**src/rtl/umi_host_pkg.sv**
```systemverilog
// rtl/umi_host_pkg.sv - UMI opcodes, command field offsets and host FSM states
package umi_host_pkg;

    localparam logic [4:0] REQ_READ   = 5'h01;
    localparam logic [4:0] REQ_WRITE  = 5'h03;
    localparam logic [4:0] RESP_READ  = 5'h02;
    localparam logic [4:0] RESP_WRITE = 5'h04;

    localparam int OPCODE_LSB = 0;
    localparam int SIZE_LSB   = 5;
    localparam int LEN_LSB    = 8;

    typedef enum logic [2:0] {
        ST_IDLE    = 3'd0,
        ST_WR_REQ  = 3'd1,
        ST_WR_RESP = 3'd2,
        ST_RD_REQ  = 3'd3,
        ST_RD_RESP = 3'd4,
        ST_OUT     = 3'd5
    } host_state_e;

endpackage

```
**src/rtl/umi_host_cmd_pack.sv**
```systemverilog
// rtl/umi_host_cmd_pack.sv - combinational UMI command builder from opcode/size/len
module umi_host_cmd_pack
    import umi_host_pkg::*;
#(
    parameter int CW = 32
) (
    input  logic [4:0]    opcode_i,
    input  logic [2:0]    size_i,
    input  logic [7:0]    len_i,
    output logic [CW-1:0] cmd_o
);

    always_comb begin
        cmd_o = '0;
        cmd_o[OPCODE_LSB +: 5] = opcode_i;
        cmd_o[SIZE_LSB   +: 3] = size_i;
        cmd_o[LEN_LSB    +: 8] = len_i;
    end

endmodule

```
**src/rtl/umi_fir_host.sv**
```systemverilog
// rtl/umi_fir_host.sv - UMI host that writes each sample to the FIR and reads back the result (optional UMI_HOST_TIMEOUT_EN)
module umi_fir_host #(
    parameter int             DW             = 128,
    parameter int             AW             = 64,
    parameter int             CW             = 32,
    parameter int             SW             = 16,
    parameter logic [AW-1:0]  SAMPLE_ADDR    = '0,
    parameter logic [AW-1:0]  RESULT_ADDR    = AW'(64'h8),
    parameter logic [AW-1:0]  HOST_ADDR      = AW'(64'h1000),
    parameter int             TIMEOUT_CYCLES = 1024
) (
    input  logic          clk,
    input  logic          nreset,
    input  logic          in_valid,
    input  logic [SW-1:0] in_data,
    output logic          in_ready,
    output logic          out_valid,
    output logic [SW-1:0] out_data,
    input  logic          out_ready,
    output logic          uhost_req_valid,
    output logic [CW-1:0] uhost_req_cmd,
    output logic [AW-1:0] uhost_req_dstaddr,
    output logic [AW-1:0] uhost_req_srcaddr,
    output logic [DW-1:0] uhost_req_data,
    input  logic          uhost_req_ready,
    input  logic          uhost_resp_valid,
    input  logic [CW-1:0] uhost_resp_cmd,
    input  logic [AW-1:0] uhost_resp_dstaddr,
    input  logic [AW-1:0] uhost_resp_srcaddr,
    input  logic [DW-1:0] uhost_resp_data,
    output logic          uhost_resp_ready,
    output logic          err_resp,
    output logic          err_timeout
);
    import umi_host_pkg::*;

    localparam logic [2:0] SIZE_ENC = 3'($clog2(SW / 8));

    logic [CW-1:0] wr_cmd, rd_cmd;

    umi_host_cmd_pack #(.CW(CW)) u_wr_cmd (
        .opcode_i(REQ_WRITE), .size_i(SIZE_ENC), .len_i(8'd0), .cmd_o(wr_cmd)
    );
    umi_host_cmd_pack #(.CW(CW)) u_rd_cmd (
        .opcode_i(REQ_READ), .size_i(SIZE_ENC), .len_i(8'd0), .cmd_o(rd_cmd)
    );

    host_state_e   state_q, state_d;
    logic [SW-1:0] sample_q, sample_d, result_q, result_d;
    logic          err_resp_q, err_resp_d;
    logic          in_ready_q, out_valid_q, req_valid_q, resp_ready_q;
    logic [CW-1:0] req_cmd_q, req_cmd_d;
    logic [AW-1:0] req_dst_q, req_dst_d, req_src_q, req_src_d;
    logic [DW-1:0] req_data_q, req_data_d;
    logic [4:0]    exp_opcode;
    logic          resp_bad, timeout_hit, in_resp_state, unused_ok;

    assign in_resp_state = (state_q == ST_WR_RESP) || (state_q == ST_RD_RESP);
    assign exp_opcode    = (state_q == ST_WR_RESP) ? RESP_WRITE : RESP_READ;
    assign resp_bad      = (uhost_resp_cmd[4:0] != exp_opcode) || (uhost_resp_dstaddr != HOST_ADDR);

`ifdef UMI_HOST_TIMEOUT_EN
    localparam int CNT_W = $clog2(TIMEOUT_CYCLES + 1);

    logic [CNT_W-1:0] wait_cnt_q;
    logic             err_timeout_q;

    assign timeout_hit = in_resp_state && !uhost_resp_valid
                         && (wait_cnt_q == CNT_W'(TIMEOUT_CYCLES - 1));

    // The count is held at zero outside the response states, so every entry starts fresh.
    always_ff @(posedge clk) begin
        if (!nreset) begin
            wait_cnt_q    <= '0;
            err_timeout_q <= 1'b0;
        end else begin
            if (!in_resp_state || uhost_resp_valid) wait_cnt_q <= '0;
            else                                    wait_cnt_q <= wait_cnt_q + 1'b1;
            if (timeout_hit) err_timeout_q <= 1'b1;
        end
    end

    assign err_timeout = err_timeout_q;
    assign unused_ok   = ^{uhost_resp_srcaddr, uhost_resp_data[DW-1:SW], uhost_resp_cmd[CW-1:5]};
`else
    assign timeout_hit = 1'b0;
    assign err_timeout = 1'b0;
    assign unused_ok   = ^{uhost_resp_srcaddr, uhost_resp_data[DW-1:SW], uhost_resp_cmd[CW-1:5],
                           32'(TIMEOUT_CYCLES)};
`endif

    always_comb begin
        state_d    = state_q;
        sample_d   = sample_q;
        result_d   = result_q;
        err_resp_d = err_resp_q;
        case (state_q)
            ST_IDLE:    if (in_valid && in_ready_q) begin
                            sample_d = in_data;
                            state_d  = ST_WR_REQ;
                        end
            ST_WR_REQ:  if (uhost_req_ready) state_d = ST_WR_RESP;
            ST_WR_RESP: if (uhost_resp_valid) begin
                            err_resp_d = err_resp_q | resp_bad;
                            state_d    = ST_RD_REQ;
                        end else if (timeout_hit) begin
                            state_d = ST_IDLE;
                        end
            ST_RD_REQ:  if (uhost_req_ready) state_d = ST_RD_RESP;
            ST_RD_RESP: if (uhost_resp_valid) begin
                            err_resp_d = err_resp_q | resp_bad;
                            result_d   = uhost_resp_data[SW-1:0];
                            state_d    = ST_OUT;
                        end else if (timeout_hit) begin
                            state_d = ST_IDLE;
                        end
            ST_OUT:     if (out_ready) state_d = ST_IDLE;
            default:    state_d = ST_IDLE;
        endcase
    end

    // Request fields derive from the next state so they register together with valid.
    always_comb begin
        req_cmd_d  = '0;
        req_dst_d  = '0;
        req_src_d  = '0;
        req_data_d = '0;
        if (state_d == ST_WR_REQ) begin
            req_cmd_d  = wr_cmd;
            req_dst_d  = SAMPLE_ADDR;
            req_src_d  = HOST_ADDR;
            req_data_d = DW'(sample_d);
        end else if (state_d == ST_RD_REQ) begin
            req_cmd_d  = rd_cmd;
            req_dst_d  = RESULT_ADDR;
            req_src_d  = HOST_ADDR;
        end
    end

    always_ff @(posedge clk) begin
        if (!nreset) begin
            state_q      <= ST_IDLE;
            sample_q     <= '0;
            result_q     <= '0;
            err_resp_q   <= 1'b0;
            in_ready_q   <= 1'b0;
            out_valid_q  <= 1'b0;
            req_valid_q  <= 1'b0;
            resp_ready_q <= 1'b0;
            req_cmd_q    <= '0;
            req_dst_q    <= '0;
            req_src_q    <= '0;
            req_data_q   <= '0;
        end else begin
            state_q      <= state_d;
            sample_q     <= sample_d;
            result_q     <= result_d;
            err_resp_q   <= err_resp_d;
            in_ready_q   <= (state_d == ST_IDLE);
            out_valid_q  <= (state_d == ST_OUT);
            req_valid_q  <= (state_d == ST_WR_REQ) || (state_d == ST_RD_REQ);
            resp_ready_q <= (state_d == ST_WR_RESP) || (state_d == ST_RD_RESP);
            req_cmd_q    <= req_cmd_d;
            req_dst_q    <= req_dst_d;
            req_src_q    <= req_src_d;
            req_data_q   <= req_data_d;
        end
    end

    assign in_ready          = in_ready_q;
    assign out_valid         = out_valid_q;
    assign out_data          = result_q;
    assign uhost_req_valid   = req_valid_q;
    assign uhost_req_cmd     = req_cmd_q;
    assign uhost_req_dstaddr = req_dst_q;
    assign uhost_req_srcaddr = req_src_q;
    assign uhost_req_data    = req_data_q;
    assign uhost_resp_ready  = resp_ready_q;
    assign err_resp          = err_resp_q;

endmodule

```
**config.mk**
```make
export PLATFORM = ihp-sg13g2
export DESIGN_NAME = umi_fir_host
export DESIGN_NICKNAME = d
export VERILOG_FILES = /design/src/rtl/umi_host_pkg.sv /design/src/rtl/umi_host_cmd_pack.sv /design/src/rtl/umi_fir_host.sv
export SDC_FILE = /design/constraint.sdc
export NUM_CORES = 1
export LEC_CHECK = 0
export ABC_AREA = 1
export BUFFER_PORTS_ARGS = -buffer_cell sg13g2_buf_2
export CAP_MARGIN = 5
export CORE_AREA = 20 20 192 195
export DETAILED_ROUTE_END_ITERATION = 16
export DIE_AREA = 0 0 212 215
export RECOVER_POWER = 50
export SYNTH_ARGS = -nofsm -noshare
export SYNTH_HDL_FRONTEND = slang
export SYNTH_SLANG_ARGS = --single-unit
export TNS_END_PERCENT = 5
```
**constraint.sdc**
```tcl
create_clock -name clk -period 1.26 [get_ports clk]
set_input_delay 0.063 -clock clk [delete_from_list [all_inputs] [get_ports clk]]
set_output_delay 0.063 -clock clk [all_outputs]
set_load 0.005 [all_outputs]
```
==> results of run 1 <==
-- cells in the final DEF, fill, tap and decap left out, drive strengths merged --
cell	n
nand4	1
nand2	32
nand2b	6
o21ai	25
dfrbpq	58
buf	184
tiehi	58
nor2b	15
inv	33
tielo	268
nand3	5
nor3	3
nor2	86
dlygate4sd3	20
a21oi	29
-- power by group --
| group | switching, W | total (W) | internal, W |
|---|---|---|---|
| sequential | 0.0000163 | 0.00261 | 0.00260 |
| clock | 0.000728 | 0.00264 | 0.00191 |
| combinational | 0.000327 | 0.000526 | 0.000199 |
| total | 0.00107 | 0.00578 | 0.00470 |
-- stage by stage --
step	area, µm²	total power (W)	cells
finish	9560	0.00578	823
detailed placement	8520	0.00307	780
CTS	9630	0.00581	823
floorplan	9090	0.00304	895
global route	9560	0.00602	823
global placement	8520	0.00306	780
-- kinds of logic after synthesis --
family          share of synthesized area
buf+inv                             0.329
simple gates                        0.174
flops                               0.422
compound gates                     0.0727
other cells                       0.00216
-- cells in the mapped netlist, drive strengths merged --
cell type  instances  area share
tiehi              1      0.0011
nor2b             15       0.020
tielo              1      0.0011
nand2             32       0.036
nor2              86       0.098
nand2b             6      0.0081
inv               27       0.022
o21ai             25       0.034
nor3               3      0.0040
a21oi             29       0.039
nand3              5      0.0067
dfrbpq            58        0.42
buf              282        0.31
nand4              1      0.0016
-- worst max-delay path, cell delays in order (launching register included) --
cell      delay [ps]
dfrbpq_1         220
nor2_2            90
nand2_1           70
inv_1             60
nand2_2           90
buf_4            120
buf_1            110
o21ai_1          100
a21oi_1           50
-- final cells by class --
type	count	share of cell area
clock buffers	17	0.0784
clock inverters	6	0.00342
repair buffers	187	0.184
multi-input cells	202	0.174
tie cells	326	0.248
inverters	27	0.0156
flip-flops and latches	58	0.297
-- worst max-delay path by stage --
stage | startpoint | end | slack, ps | cells past startpoint
finish | state_q[0]$_SDFF_PN0_ | out_data[12]$_SDFFE_PN0P_ | 210 | 8
detailed placement | state_q[0]$_SDFF_PN0_ | out_data[12]$_SDFFE_PN0P_ | 190 | 8
CTS | state_q[0]$_SDFF_PN0_ | out_data[12]$_SDFFE_PN0P_ | 180 | 8
global route | state_q[0]$_SDFF_PN0_ | out_data[12]$_SDFFE_PN0P_ | 70 | 8
floorplan | state_q[0]$_SDFF_PN0_ | uhost_req_data[2]$_SDFF_PN0_ | 360 | 5
global placement | state_q[0]$_SDFF_PN0_ | out_data[12]$_SDFFE_PN0P_ | 200 | 8
-- layer usage --
metal   global-route usage  share of wire
Metal5                   0         0.0012
Metal4                   0         0.0043
Metal3               0.105           0.48
Metal2               0.130           0.51
-- flip-flops by register name, summed over array words and instances (netlist names) --
signal,count
uhost_req_data,16
uhost_req_dstaddr,1
out_data,16
in_ready,1
uhost_resp_ready,1
sample_q,16
state_q,3
uhost_req_valid,1
uhost_req_cmd,1
err_resp,1
out_valid,1
-- timing repair --
item	4_1_cts	5_1_grt
hold buffers	20	0
endpoints found under the setup margin	0	0
hold endpoints to repair	21	0
==> qor.yml, run 1 <==
outcome:
  status: "finished, violations left"
  violations: "fanout limit"
timing:
  rsz0062_at_grt: "no"
  hold_violations: 0
  fmax_mhz: 953
  finalCriticalPeriod_ps: 1050
  skew_ps: 3.97
  worstMarginPinSlew_ps: 214
  finalSetupViolCount: 0
  drv_fanout: 1
  fin_crit_sh: 0.833
  setup_tns_ps: 0
  holdWs_ps: 12.8
  slew_violations: 0
  relSlewSlack: 0.915
  setup_slack_ps: 210
cts:
  clock_sinks: 58
  cts_root_buffer: "buf_8"
  cts_setup_buffers: 0
  clkTransAtPathRegs_ps: 30
  clk_latency_ps: 290
  cts_resized: 0
  htreeDepth: 4
  cts_tree: "built"
  cts.path.max_buffers: 2
  cts-buffers-inserted: 17
pwr:
  power_density_nw_per_um2: 605
  ir_drop_mv: 5.48
  p_leak_nw: 1280
global_routing:
  grt-ovfl-total: 0
  antenna_found_initial: 0
  grt_pass1_wl_mm: 27.6
  grt_pass1_vias: 3363
  grt_max_degree: 17
  track_usage: 0.0582
cells_and_area:
  multi_input_area_um2: 1660
  layout-drive-gt1-share: 0.170
  area_growth_pct: 41.9
  n_antenna_cell: 0
  utilization: 0.327
  n_fill_cell: 1940
  nNetsFinal: 1129
  regArea_um2: 2840
die:
  dieArea_um2: 45600
  rows: 45
  initial_core_util: 0.230
  io-pin-count: 620
  tap_cells: 0
  fp.dieH_um: 215
  die_w_um: 212
  core_area_um2: 29200
place:
  place_congestion: 0.630
  port_buffers: 148
  dp_hpwl_mm: 18.0
  dp_slack_ps: 188
detailed_routing:
  via_per_inst: 3.55
  routed-wl-metal3_mm: 10.0
  remaining_drc_errors: 0
  wl_metal2_mm: 10.6
  wl_metal4_um: 90
  drtIter0Drc: 81
  dr_total_vias: 2924
  drt-pass1-iter-count: 4
  wl_per_cell_um: 25.2
  routed_wl_mm: 20.7
  ant_nets: 0
hold_path:
  min_path_cells: 3
  hp-start: "nreset"
  whs_endpoint: "out_data[15]$_SDFFE_PN0P_"
  min-delay-path-class: "in2reg"
run:
  maxCapViolations: 0
worst_setup_path:
  regToRegEndpoint: "out_data[12]$_SDFFE_PN0P_"
  crit_path_max_fanout: 7
  critical_path_class: "reg2reg"
  worstSetupEndpointType: "register"
  worstSetupStartpointType: "register"
  crit_required_ps: 1430
  r2r_cells: 8
  r2r_start: "state_q[0]$_SDFF_PN0_"
  reg2reg_slack_ps: 210
  crit_arrival_ps: 1220
synthesis:
  yosys_warnings: 1
  synth_area_per_cell_um2: 11.8
  yosysSeqAreaShare: 0.422
  synthCells: 571
  netlist_area_um2: 6740
  synth-seq-cells: 58
  synth_cell_types: 19
Power figures use the tool's default switching activity.
==> run 2: changes to the inputs <==
Clock period 1.26 ns to 1 ns, I/O delays scaled along.
==> run 2 against run 1 <==
The flow still finishes with violations (fanout limit); combinational power up 41%; non-clock buffer count up 19; clock-buffer cell count unchanged; power up 27%; wire length up 3.4%; fmax up 8.6%; global-route usage up 0.13 points; flip-flop and latch count unchanged; hold slack better by 3.3 ps; sequential power up 26%; core utilization up 1.4 points.
==> qor.yml, run 2 (same netlist as run 1, synthesis figures left out) <==
pwr:
  power_w: 0.00736
  ir_drop_mv: 6.97
  p_leak_nw: 1250
  power_density_nw_per_um2: 738
die:
  dieArea_um2: 45600
  initial_core_util: 0.230
  die_w_um: 212
  fp.dieH_um: 215
  core_area_um2: 29200
  rows: 45
  io-pin-count: 620
  tap_cells: 0
global_routing:
  grt_pass1_vias: 3428
  grt_max_degree: 17
  antenna_found_initial: 0
  grt-ovfl-total: 0
  grt_pass1_wl_mm: 28.2
  track_usage: 0.0595
worst_setup_path:
  worstSetupEndpointType: "register"
  regToRegEndpoint: "out_data[2]$_SDFFE_PN0P_"
  r2r_cells: 8
  reg2reg_slack_ps: 30
  crit_arrival_ps: 1140
  path_buf_inv: 3
  max_stage_delay_ps: 190
  critical_path_class: "reg2reg"
  worstPathCellList: "nor2_2 -> nand2_2 -> inv_2 -> nand2_2 -> buf_8 -> buf_2 -> o21ai_1 -> a21oi_1"
  r2r_start: "state_q[0]$_SDFF_PN0_"
  worstSetupStartpointType: "register"
  crit_required_ps: 1170
  cp_common_cell: "nand2_2"
  crit_path_max_fanout: 6
  critPathSlowestCell: "dfrbpq_2"
  cpLargestDelayFamily: "simple AND/OR/NAND/NOR gates"
timing:
  skew_ps: 4.30
  slew_violations: 0
  setup_tns_ps: 0
  finalCriticalPeriod_ps: 966
  rsz0062_at_grt: "yes"
  worstMarginPinSlew_ps: 195
  fmax_mhz: 1030
  hold_violations: 0
  drv_fanout: 1
  relSlewSlack: 0.922
  finalSetupViolCount: 0
  fin_crit_sh: 0.966
cts:
  clock_sinks: 58
  cts-buffers-inserted: 17
  clkTransAtPathRegs_ps: 30
  cts.path.max_buffers: 2
  cts_tree: "built"
  clk_latency_ps: 290
  cts_root_buffer: "buf_8"
  htreeDepth: 4
cells_and_area:
  regArea_um2: 2840
  multi_input_area_um2: 1720
  n_fill_cell: 1940
  final_cell_mix: "tielo (268), buf_2 (127), nor2_1 (76)"
  fin_area_um2: 9980
  n_antenna_cell: 0
  nNetsFinal: 1148
  layout-drive-gt1-share: 0.216
  final_common_cell: "tielo"
  area_growth_pct: 48.2
outcome:
  status: "finished, violations left"
  violations: "fanout limit"
hold_path:
  whs_endpoint: "sample_q[1]$_SDFF_PN0_"
  min-delay-path-class: "in2reg"
  min_path_cells: 4
  hp-start: "in_data[1]"
detailed_routing:
  dr_total_vias: 3032
  remaining_drc_errors: 0
  wl_per_cell_um: 25.4
  routed_wl_mm: 21.4
  via_per_inst: 3.60
  drtIter0Drc: 89
  drt-pass1-iter-count: 6
  ant_nets: 0
place:
  dp_hpwl_mm: 18.4
  placed_cell_area_um2: 8610
  port_buffers: 148
  place_congestion: 0.630
run:
  maxCapViolations: 0
-- run 2: cell types whose count changed in the layout (fill, tap and decap cells not counted), sizes merged --
cell         change
buf             +11
dlygate4sd3      +8
-- run 2: through the flow --
stage / hold slack, ps / utilization / cells / worst slack (ps)
final: 16.1 / 0.341 / 842 / 33.7
after global routing: 3.76 / 0.341 / 842 / -53.6
after CTS: 1.51 / 0.336 / 835 / 5.74
after detailed placement: 259 / 0.295 / 786 / -42.0
after global placement: 255 / 0.295 / 786 / -22.0
after floorplan: 191 / - / 895 / 104
-- run 2: area by class of cell --
type | count | share of cell area
Clock inverter | 6 | 0.00327
Inverter | 27 | 0.0151
Multi-Input combinational cell | 202 | 0.172
Clock buffer | 17 | 0.0751
Tie cell | 326 | 0.237
Timing Repair Buffer | 206 | 0.212
Sequential cell | 58 | 0.285
-- run 2: worst max path at each step --
stage	cells past startpoint	slack, ps	endpoint	start
final	8	30	out_data[2]$_SDFFE_PN0P_	state_q[0]$_SDFF_PN0_
after floorplan	5	100	uhost_req_data[2]$_SDFF_PN0_	state_q[0]$_SDFF_PN0_
after CTS	8	6	out_data[11]$_SDFFE_PN0P_	state_q[1]$_SDFF_PN0_
after detailed placement	8	-40	out_data[2]$_SDFFE_PN0P_	state_q[0]$_SDFF_PN0_
after global routing	8	-50	out_data[4]$_SDFFE_PN0P_	state_q[0]$_SDFF_PN0_
after global placement	8	-20	out_data[4]$_SDFFE_PN0P_	state_q[0]$_SDFF_PN0_
-- run 2: layer usage --
layer   GRT usage  vias up  routed length (µm)
Metal5          0        -                  24
Metal4          0        2                  46
Metal3      0.106       14               10100
Metal2      0.135     1271               11200
Metal1          -     1745                   -
-- run 2: worst register-to-register path, stage delays in order, from the launching register on --
cell and delay (ps):
dfrbpq_2 190, nor2_2 80, nand2_2 70, inv_2 40, nand2_2 110, buf_8 110
buf_2 100, o21ai_1 100, a21oi_1 50
-- run 2: what timing repair did --
action                                  in CTS  in global routing
hold buffers                                24                  4
endpoints found under the hold margin       26                  7
pin swaps                                    2                  6
setup buffers                                2                  3
resized for setup                            4                 26
endpoints found under the setup margin       9                 48
-- run 2: power breakdown --
part | total [W] | internal, W | switching, W
sequential | 0.00329 | 0.00327 | 0.0000206
clock | 0.00333 | 0.00241 | 0.000922
combinational | 0.000740 | 0.000305 | 0.000434
total | 0.00736 | 0.00598 | 0.00138
